### src/rtl/decode_if.sv
// Handshake and operand bundle between fetch, writeback, the decode stage and execute.
// The slave modport is the decode stage's view; master is the surrounding pipeline.
interface decode_if #(
  parameter int DATA_WIDTH     = 32,
  parameter int REG_ADDR_WIDTH = 5
);
  logic                      instr_valid_in;
  logic [31:0]               instr_in;
  logic                      instr_ready_out;
  logic                      wb_en_in;
  logic [REG_ADDR_WIDTH-1:0] wb_addr_in;
  logic [DATA_WIDTH-1:0]     wb_data_in;
  logic                      ex_valid_out;
  logic                      ex_ready_in;
  logic [6:0]                opcode_out;
  logic [2:0]                funct3_out;
  logic [6:0]                funct7_out;
  logic [DATA_WIDTH-1:0]     rs1_value_out;
  logic [DATA_WIDTH-1:0]     mux_result_out;
  logic [REG_ADDR_WIDTH-1:0] rd_addr_out;
  logic                      illegal_out;

  modport slave (
    input  instr_valid_in, instr_in, wb_en_in, wb_addr_in, wb_data_in, ex_ready_in,
    output instr_ready_out, ex_valid_out, opcode_out, funct3_out, funct7_out,
           rs1_value_out, mux_result_out, rd_addr_out, illegal_out
  );

  modport master (
    output instr_valid_in, instr_in, wb_en_in, wb_addr_in, wb_data_in, ex_ready_in,
    input  instr_ready_out, ex_valid_out, opcode_out, funct3_out, funct7_out,
           rs1_value_out, mux_result_out, rd_addr_out, illegal_out
  );
endinterface

### src/rtl/decode_stage.sv
// RV32 integer decode stage: register file with writeback bypass, OP/OP-IMM operand
// selection and legality check, and a single valid/ready output register.
module decode_stage #(
  parameter int DATA_WIDTH     = 32,
  parameter int REG_ADDR_WIDTH = 5
) (
  input logic     clk_in,
  input logic     rst_in,
  decode_if.slave bus
);
  localparam int NUM_REGS = 2 ** REG_ADDR_WIDTH;
  localparam logic [6:0] OPC_OP_IMM = 7'b0010011;
  localparam logic [6:0] OPC_OP     = 7'b0110011;
  localparam logic [6:0] F7_ZERO    = 7'b0000000;
  localparam logic [6:0] F7_ALT     = 7'b0100000;

  typedef logic [DATA_WIDTH-1:0] word_t;

  word_t rf_q [NUM_REGS];
  word_t rf_d [NUM_REGS];

  logic                      ex_valid_q, ex_valid_d;
  logic [6:0]                opcode_q, opcode_d;
  logic [2:0]                funct3_q, funct3_d;
  logic [6:0]                funct7_q, funct7_d;
  word_t                     rs1_value_q, rs1_value_d;
  word_t                     mux_result_q, mux_result_d;
  logic [REG_ADDR_WIDTH-1:0] rd_addr_q, rd_addr_d;
  logic                      illegal_q, illegal_d;

  logic                      ready_s;
  logic                      accept_s;
  logic [6:0]                dec_opcode_s;
  logic [2:0]                dec_funct3_s;
  logic [6:0]                dec_funct7_raw_s;
  logic [REG_ADDR_WIDTH-1:0] rs1_idx_s, rs2_idx_s;
  word_t                     rs1_val_s, rs2_val_s;
  logic [6:0]                dec_funct7_s;
  word_t                     dec_mux_s;
  logic                      dec_illegal_s;

  assign ready_s          = !ex_valid_q || bus.ex_ready_in;
  assign accept_s         = bus.instr_valid_in && ready_s;
  assign dec_opcode_s     = bus.instr_in[6:0];
  assign dec_funct3_s     = bus.instr_in[14:12];
  assign dec_funct7_raw_s = bus.instr_in[31:25];
  assign rs1_idx_s        = bus.instr_in[15 +: REG_ADDR_WIDTH];
  assign rs2_idx_s        = bus.instr_in[20 +: REG_ADDR_WIDTH];

  // Operand read with same-cycle writeback bypass; x0 is hardwired to zero.
  always_comb begin
    rs1_val_s = rf_q[rs1_idx_s];
    rs2_val_s = rf_q[rs2_idx_s];
    if (rs1_idx_s == '0) begin
      rs1_val_s = '0;
    end else if (bus.wb_en_in && (bus.wb_addr_in == rs1_idx_s)) begin
      rs1_val_s = bus.wb_data_in;
    end else begin
      rs1_val_s = rf_q[rs1_idx_s];
    end
    if (rs2_idx_s == '0) begin
      rs2_val_s = '0;
    end else if (bus.wb_en_in && (bus.wb_addr_in == rs2_idx_s)) begin
      rs2_val_s = bus.wb_data_in;
    end else begin
      rs2_val_s = rf_q[rs2_idx_s];
    end
  end

  always_comb begin
    dec_funct7_s  = 7'd0;
    dec_mux_s     = '0;
    dec_illegal_s = 1'b1;
    case (dec_opcode_s)
      OPC_OP_IMM: begin
        if ((dec_funct3_s == 3'b001) || (dec_funct3_s == 3'b101)) begin
          dec_funct7_s  = dec_funct7_raw_s;
          dec_mux_s     = {{(DATA_WIDTH-5){1'b0}}, bus.instr_in[24:20]};
          dec_illegal_s = !((dec_funct7_raw_s == F7_ZERO) ||
                            ((dec_funct7_raw_s == F7_ALT) && (dec_funct3_s == 3'b101)));
        end else begin
          dec_funct7_s  = 7'd0;
          dec_mux_s     = {{(DATA_WIDTH-12){bus.instr_in[31]}}, bus.instr_in[31:20]};
          dec_illegal_s = 1'b0;
        end
      end
      OPC_OP: begin
        dec_funct7_s  = dec_funct7_raw_s;
        dec_mux_s     = rs2_val_s;
        dec_illegal_s = !((dec_funct7_raw_s == F7_ZERO) ||
                          ((dec_funct7_raw_s == F7_ALT) &&
                           ((dec_funct3_s == 3'b000) || (dec_funct3_s == 3'b101))));
      end
      default: begin
        dec_funct7_s  = 7'd0;
        dec_mux_s     = '0;
        dec_illegal_s = 1'b1;
      end
    endcase
  end

  // Next state: the bundle holds unless a new instruction is accepted.
  always_comb begin
    rf_d = rf_q;
    if (bus.wb_en_in && (bus.wb_addr_in != '0)) begin
      rf_d[bus.wb_addr_in] = bus.wb_data_in;
    end else begin
      rf_d = rf_q;
    end
    ex_valid_d   = ex_valid_q;
    opcode_d     = opcode_q;
    funct3_d     = funct3_q;
    funct7_d     = funct7_q;
    rs1_value_d  = rs1_value_q;
    mux_result_d = mux_result_q;
    rd_addr_d    = rd_addr_q;
    illegal_d    = illegal_q;
    if (accept_s) begin
      ex_valid_d   = 1'b1;
      opcode_d     = dec_opcode_s;
      funct3_d     = dec_funct3_s;
      funct7_d     = dec_funct7_s;
      rs1_value_d  = rs1_val_s;
      mux_result_d = dec_mux_s;
      rd_addr_d    = bus.instr_in[7 +: REG_ADDR_WIDTH];
      illegal_d    = dec_illegal_s;
    end else if (bus.ex_ready_in) begin
      ex_valid_d = 1'b0;
    end else begin
      ex_valid_d = ex_valid_q;
    end
  end

  always_ff @(posedge clk_in) begin
    if (rst_in) begin
      for (int i = 0; i < NUM_REGS; i++) begin
        rf_q[i] <= '0;
      end
      ex_valid_q   <= 1'b0;
      opcode_q     <= 7'd0;
      funct3_q     <= 3'd0;
      funct7_q     <= 7'd0;
      rs1_value_q  <= '0;
      mux_result_q <= '0;
      rd_addr_q    <= '0;
      illegal_q    <= 1'b0;
    end else begin
      rf_q         <= rf_d;
      ex_valid_q   <= ex_valid_d;
      opcode_q     <= opcode_d;
      funct3_q     <= funct3_d;
      funct7_q     <= funct7_d;
      rs1_value_q  <= rs1_value_d;
      mux_result_q <= mux_result_d;
      rd_addr_q    <= rd_addr_d;
      illegal_q    <= illegal_d;
    end
  end

  assign bus.instr_ready_out = ready_s;
  assign bus.ex_valid_out    = ex_valid_q;
  assign bus.opcode_out      = opcode_q;
  assign bus.funct3_out      = funct3_q;
  assign bus.funct7_out      = funct7_q;
  assign bus.rs1_value_out   = rs1_value_q;
  assign bus.mux_result_out  = mux_result_q;
  assign bus.rd_addr_out     = rd_addr_q;
  assign bus.illegal_out     = illegal_q;
endmodule
### src/flat_wrapper.sv
// flat-port wrapper written by rule: the top's interface ports become plain ports
module decode_stage_flat 
#(
  parameter int DATA_WIDTH     = 32,
  parameter int REG_ADDR_WIDTH = 5
)
  (clk_in, rst_in, bus_instr_valid_in, bus_instr_in, bus_wb_en_in, bus_wb_addr_in, bus_wb_data_in, bus_ex_ready_in, bus_instr_ready_out, bus_ex_valid_out, bus_opcode_out, bus_funct3_out, bus_funct7_out, bus_rs1_value_out, bus_mux_result_out, bus_rd_addr_out, bus_illegal_out);
  decode_if #(.DATA_WIDTH(DATA_WIDTH), .REG_ADDR_WIDTH(REG_ADDR_WIDTH)) bus_i ();
  input logic clk_in;
  input logic rst_in;
  input wire logic [$bits(bus_i.instr_valid_in)-1:0] bus_instr_valid_in;
  input wire logic [$bits(bus_i.instr_in)-1:0] bus_instr_in;
  input wire logic [$bits(bus_i.wb_en_in)-1:0] bus_wb_en_in;
  input wire logic [$bits(bus_i.wb_addr_in)-1:0] bus_wb_addr_in;
  input wire logic [$bits(bus_i.wb_data_in)-1:0] bus_wb_data_in;
  input wire logic [$bits(bus_i.ex_ready_in)-1:0] bus_ex_ready_in;
  output wire logic [$bits(bus_i.instr_ready_out)-1:0] bus_instr_ready_out;
  output wire logic [$bits(bus_i.ex_valid_out)-1:0] bus_ex_valid_out;
  output wire logic [$bits(bus_i.opcode_out)-1:0] bus_opcode_out;
  output wire logic [$bits(bus_i.funct3_out)-1:0] bus_funct3_out;
  output wire logic [$bits(bus_i.funct7_out)-1:0] bus_funct7_out;
  output wire logic [$bits(bus_i.rs1_value_out)-1:0] bus_rs1_value_out;
  output wire logic [$bits(bus_i.mux_result_out)-1:0] bus_mux_result_out;
  output wire logic [$bits(bus_i.rd_addr_out)-1:0] bus_rd_addr_out;
  output wire logic [$bits(bus_i.illegal_out)-1:0] bus_illegal_out;
  assign bus_i.instr_valid_in = bus_instr_valid_in;
  assign bus_i.instr_in = bus_instr_in;
  assign bus_i.wb_en_in = bus_wb_en_in;
  assign bus_i.wb_addr_in = bus_wb_addr_in;
  assign bus_i.wb_data_in = bus_wb_data_in;
  assign bus_i.ex_ready_in = bus_ex_ready_in;
  assign bus_instr_ready_out = bus_i.instr_ready_out;
  assign bus_ex_valid_out = bus_i.ex_valid_out;
  assign bus_opcode_out = bus_i.opcode_out;
  assign bus_funct3_out = bus_i.funct3_out;
  assign bus_funct7_out = bus_i.funct7_out;
  assign bus_rs1_value_out = bus_i.rs1_value_out;
  assign bus_mux_result_out = bus_i.mux_result_out;
  assign bus_rd_addr_out = bus_i.rd_addr_out;
  assign bus_illegal_out = bus_i.illegal_out;
  decode_stage #(.DATA_WIDTH(DATA_WIDTH), .REG_ADDR_WIDTH(REG_ADDR_WIDTH)) u_core (.clk_in(clk_in), .rst_in(rst_in), .bus(bus_i));
endmodule
### config.mk
export PLATFORM = asap7
export DESIGN_NAME = decode_stage_flat
export DESIGN_NICKNAME = d
export VERILOG_FILES = /design/src/rtl/decode_if.sv /design/src/rtl/decode_stage.sv /design/src/flat_wrapper.sv
export SDC_FILE = /design/constraint.sdc
export NUM_CORES = 2
export LEC_CHECK = 0
export BUFFER_PORTS_ARGS = -buffer_cell BUFx2_ASAP7_75t_R
export CORE_MARGIN = 2
export CORE_UTILIZATION = 63
export CORNER = TC
export CTS_CLUSTER_DIAMETER = 5
export DETAILED_ROUTE_END_ITERATION = 10
export PLACE_DENSITY_LB_ADDON = 0.25
export RECOVER_POWER = 50
export SYNTH_ARGS = -nofsm -noshare
export SYNTH_HDL_FRONTEND = slang
export SYNTH_SLANG_ARGS = --single-unit
### constraint.sdc
# times in ps, capacitances in fF
create_clock -name clk_in -period 360 [get_ports clk_in]
set_input_delay 0 -clock clk_in [delete_from_list [all_inputs] [get_ports clk_in]]
set_output_delay 0 -clock clk_in [all_outputs]
set_load 0.5 [all_outputs]
# After elaboration in Yosys (flattened, before gate mapping)
# Index checks and enable logic that the tools add are counted.
classes:
  magnitude_cmp: 4
  eq_ne: 7
  muxes: 21
  n_bitwise: 3
  reduce_logical: 21
ops:
  columns: ["op", "count"]
  rows:
  - ["$bwmux 1024", 1]
  - ["$bmux 32 s5", 2]
  - ["$mux 32", 10]
  - ["$demux 32 s5", 1]
  - ["$pmux 32 s2", 1]
  - ["$ge 6x6->1 const B", 3]
  - ["$not 5->6", 3]
  - ["$eq 7x6->1 const B", 2]
  - ["$pmux 7 s2", 1]
  - ["$eq 5x5->1", 2]
  - ["$logic_not 5->1", 2]
  - ["$eq 7x5->1 const B", 1]
  - ["$logic_and 1x1->1", 7]
  - ["$logic_not 7->1", 1]
  - ["$mux 7", 1]
  - ["$lt 6x1->1 const B", 1]
  - ["$logic_or 1x1->1", 5]
  - ["$reduce_bool 5->1", 1]
  - ["$eq 3x1->1 const B", 1]
  - ["$eq 3x3->1 const B", 1]
  - ["$logic_not 1->1", 3]
  - ["$logic_not 3->1", 1]
  - ["$mux 1", 3]
  - ["$pmux 1 s2", 1]
  - ["$reduce_bool 2->1", 1]
totals:
  register_bits: 1112
  in_bits: 74
  output_inout_bits: 89
  elab_cells: 96

# Longest topological paths before layout
logic_depth:
  word_depth: 7
  mapped_depth: 11

# Worst setup path before layout
# OpenSTA, ideal clock, no wires.
synth_timing:
  path_type: "register -> register"
  startpoint: "register u_core.ex_valid_q, in the netlist u_core.bus.ex_valid_out"
  endpoint: "register u_core.mux_result_q[14], in the netlist u_core.bus.mux_result_out[14]"
  setup_time_ps: 6.8
  arrival_time_ps: 281.0
  slack_ps: 72.2
  path_stages_with_launch: 10
  cell_sequence: "DFFHQNx1 OR2x2 BUFx2 NAND2x1 BUFx2 AOI21x1 NAND2x1 BUFx2 OR3x1 OA211x2"
synth_between:
  elab_chain_cells: 3
synth_lines:
  columns: ["element", "line", "rtl"]
  rows:
  - ["from (decl)", "decode_stage.sv:22", "logic ex_valid_q, ex_valid_d;"]
  - ["from (signal assigned)", "decode_stage.sv:149", "ex_valid_q <= ex_valid_d;"]
  - ["$logic_not 1->1", "decode_stage.sv:42", "assign ready_s = !ex_valid_q || bus.ex_ready_in;"]
  - ["$logic_or 1x1->1", "decode_stage.sv:42", null]
  - ["named net bus_instr_ready_out", "flat_wrapper.sv:17", "output wire logic [$bits(bus_i.instr_ready_out)-1:0] bus_instr_ready_out;"]
  - ["$logic_and 1x1->1", "decode_stage.sv:43", "assign accept_s = bus.instr_valid_in && ready_s;"]
  - ["to (signal assigned)", "decode_stage.sv:154", "mux_result_q <= mux_result_d;"]
  - ["to (decl)", "decode_stage.sv:27", "word_t mux_result_q, mux_result_d;"]
# The timed path passes the listed nets, and every way through them passes these cells.
# A chain may end at the register's enable or synchronous reset.

# Worst setup path in the final report
layout_timing:
  startpoint: "register u_core.ex_valid_q, in the netlist u_core.bus.ex_valid_out"
  endpoint: "register u_core.mux_result_q[5], in the netlist u_core.bus.mux_result_out[5]"
layout_between:
  elab_chain_cells: 3
layout_lines:
  columns: ["element", "line"]
  rows:
  - ["$logic_not 1->1", "decode_stage.sv:42"]
  - ["$logic_or 1x1->1", "decode_stage.sv:42"]
  - ["$logic_and 1x1->1", "decode_stage.sv:43"]
# Every way passes these cells.

==> impl_metrics.toml <==
[sta]
hold_violations = 0
report.final.slew_viol_count = 0
period_needed_ps = 346
holdWs_ps = 10.6
fin_ws_ps = 13.8
skew_ps = 13.5
worst_slew_pin_slew_ps = 314
grt_setup_unrepaired = "no"
slew-limit-headroom_pct = 1.77
finalCritPeriodShare_pct = 96.2
setup_tns_ps = 0
setup_viol = 0
fmax_mhz = 2890

[finish]
multiInputGateArea_um2 = 521
final_cell_area_um2 = 1020
area_growth_pct = 8.84
num-fill-cells = 7130
drive_gt1_share_pct = 43.1
seq_area_um2 = 315
fin_util_pct = 69.5
antenna_cells = 0
nNetsFinal = 7896

[grt]
busiest_layer = "M2"
overflow = 0
grt_util_m3_pct = 39.0
grt_max_degree = 97
grt_pass1_vias = 68600
grt_util_m4_pct = 10.2
use_m2_pct = 41.9
grt_usage_pct = 19.6
grt_pass1_wl_um = 43500

[setup_path]
worstReg2RegStart = "u_core.bus.ex_valid_out"
cp_max_fo = 63
crit_path_end_kind = "flip-flop"
r2r_end = "u_core.bus.mux_result_out[5]"
cp_top_family = "compound AO/OA/AOI/OAI gates"
crit_type = "flip-flop to flip-flop"
r2r_cells = 8
cp.arrival_ps = 448
cpMaxStageDelayCell = "AO22x1"
reg2reg_slack_ps = 14
cpMostUsedCell = "BUFx2"
max_stage_delay_ps = 58
cp_num_buf_inv = 3
worstSetupStartpointType = "flip-flop"
cp.required_ps = 462
path_cells = "OR2x2, NAND2x1, BUFx10, AO22x1, AO221x1, BUFx2, OA211x2, BUFx2"

[clocking]
cts_root_buf = "BUFx8"
clk_pin_slew_worst_paths_ps = 12
h-tree-depth = 4
clk_path_buf_depth = 3
cts_buffers = 144
hold_buffers = 330
clk_latency_ps = 124
cts_tree = "done"
clkSinkCount = 1080
cts.repair.resized = 0
post-cts-setup-buffers = 0

[yosys]
synth.top_cells.by_count = "OA211x2, NAND2x1, DFFHQNx1"
ys_ff_latch = 1080
synth.distinct_cells = 38
syn_nets = 7840
yosys_most_used_dff = "DFFHQNx1"
post-synth-top-count-cell = "OA211x2"
synth_top_area_share_pct = 33.8
async_flop_share_pct = 0
synth.area.top_cells = "DFFHQNx1, OA211x2, NAND2x1"
synth.largest_area_cell = "DFFHQNx1"
ys_warn_count = 1
syn_avg_cell_area_um2 = 0.120
seq_area_frac_synth_pct = 33.8
netlist_instances = 7766
syn-cell-area_um2 = 933

[worst_hold_path]
hold_class = "primary input to flip-flop"
hold_start = "bus_wb_data_in[6]"
hold_depth = 6
min_to = "u_core.bus.mux_result_out[6]"

[placed_design]
place_ws_ps = 31.1
hpwl_um = 18800
gp_congestion = 0.643
portBuffers = 162
place_area_um2 = 925

[detailed_routing]
wirelength_um = 31100
ant_nets = 0
vias = 81900
wire_per_inst_um = 3.75
viasPerCell = 9.87
drtIter0Drc = 2430
drtPass1Iterations = 6
drcViolationCount = 0

[power]
power.density_nw_per_um2 = 10500
internal_power_mw = 7.98
p_leak_nw = 1000
power.switching_mw = 2.67
clock_power_share_pct = 52.4
p_comb_share_pct = 12.6
ir_drop_mv = 6.92
swShare_pct = 25.0
seq_power_share_pct = 35.0

[flow_run]
cap_violations = 0

[floorplan]
coreArea_um2 = 1460
die_w_um = 42.5
initial_core_util_pct = 63.8
dieArea_um2 = 1800
fp-row-count = 141
die_y_um = 42.5
ios = 163

[run_status]
outcome = "complete, no violations"
## kinds of logic after synthesis
kind of cell | after synthesis | synth area share (%)
flip-flops | 1080 | 33.8
XOR/XNOR | 11 | 0.189
buffers and inverters | 1536 | 10.4
AND/OR/NAND/NOR | 2117 | 20.1
AO/OA/AOI/OAI | 3022 | 35.6
## through the flow
| stage | std cells | power, mW |
|---|---|---|
| 6_report | 8293 | 10.7 |
| 3_3_place_gp | 7699 | 5.03 |
| 4_1_cts | 8293 | 10.6 |
| 5_1_grt | 8293 | 10.8 |
| 2_1_floorplan | 7766 | 4.81 |
| 3_5_place_dp | 7699 | 5.04 |
## power by group through the flow
stage / clock [mW] / combinational, mW / sequential, mW
after floorplan: 0 / 1.00 / 3.80
after global placement: 0 / 1.22 / 3.81
after detailed placement: 0 / 1.23 / 3.81
after CTS: 5.55 / 1.30 / 3.73
after global routing: 5.69 / 1.36 / 3.72
final: 5.58 / 1.34 / 3.73
## cells in the final DEF, fill, tap and decap left out, types with 29 or more instances in the layout
cell / count
AND2x2: 151
AND3x1: 40
AND4x1: 39
AO21x1: 708
AO221x1: 50
AO32x1: 30
AOI21x1: 29
BUFx10: 34
BUFx16f: 153
BUFx2: 546
BUFx3: 159
BUFx6f: 97
DFFHQNx1: 1080
INVx1: 626
NAND2x1: 1439
NOR2x1: 63
OA211x2: 1852
OA21x2: 238
OAI21x1: 57
OR2x2: 66
OR3x1: 258
OR4x1: 34
## tightest hold or removal path, stage by stage
cell and delay (ps):
BUFx2 17, BUFx2 22, BUFx2 27, OA21x2 27, OA211x2 30, BUFx2 19
## worst max-delay path by stage
stage                       startpoint                            end  slack (ps)  cells past startpoint
2_1_floorplan  u_core.bus.ex_valid_out  u_core.bus.mux_result_out[14]          72                      9
3_5_place_dp          bus_instr_in[20]   u_core.bus.mux_result_out[4]          31                      9
4_1_cts               u_core.rf_q[837]   u_core.bus.mux_result_out[5]          27                      9
3_3_place_gp          bus_instr_in[20]   u_core.bus.mux_result_out[4]          33                      9
5_1_grt               u_core.rf_q[261]   u_core.bus.mux_result_out[5]          17                      9
6_report       u_core.bus.ex_valid_out   u_core.bus.mux_result_out[5]          14                      8
## registers in the layout (all words and copies together) (netlist names)
register,flops
u_core.bus.ex_valid_out,1
u_core.bus.funct3_out,3
u_core.bus.funct7_out,7
u_core.bus.illegal_out,1
u_core.bus.mux_result_out,32
u_core.bus.opcode_out,7
u_core.bus.rd_addr_out,5
u_core.bus.rs1_value_out,32
u_core.rf_q,992
## final cells by class
class                      count  share of cell area, %
clock buffer                 219                   6.15
tap                          353                   1.01
clock inverter                45                  0.600
timing repair buffer         812                   7.13
multi-input combinational   5150                   51.3
sequential                  1080                   31.0
inverter                     634                   2.76
## per-layer routing
layer  share of wire [%]  routed length (um)  vias up
M7                  0.19                  60        -
M6                  0.24                  74       14
M5                   3.8                1170       70
M4                    22                6780     1110
M3                    47               14500     9700
M2                    27                8520    43300
M1                     -                   -    27600
Power figures use the tool's default switching activity.
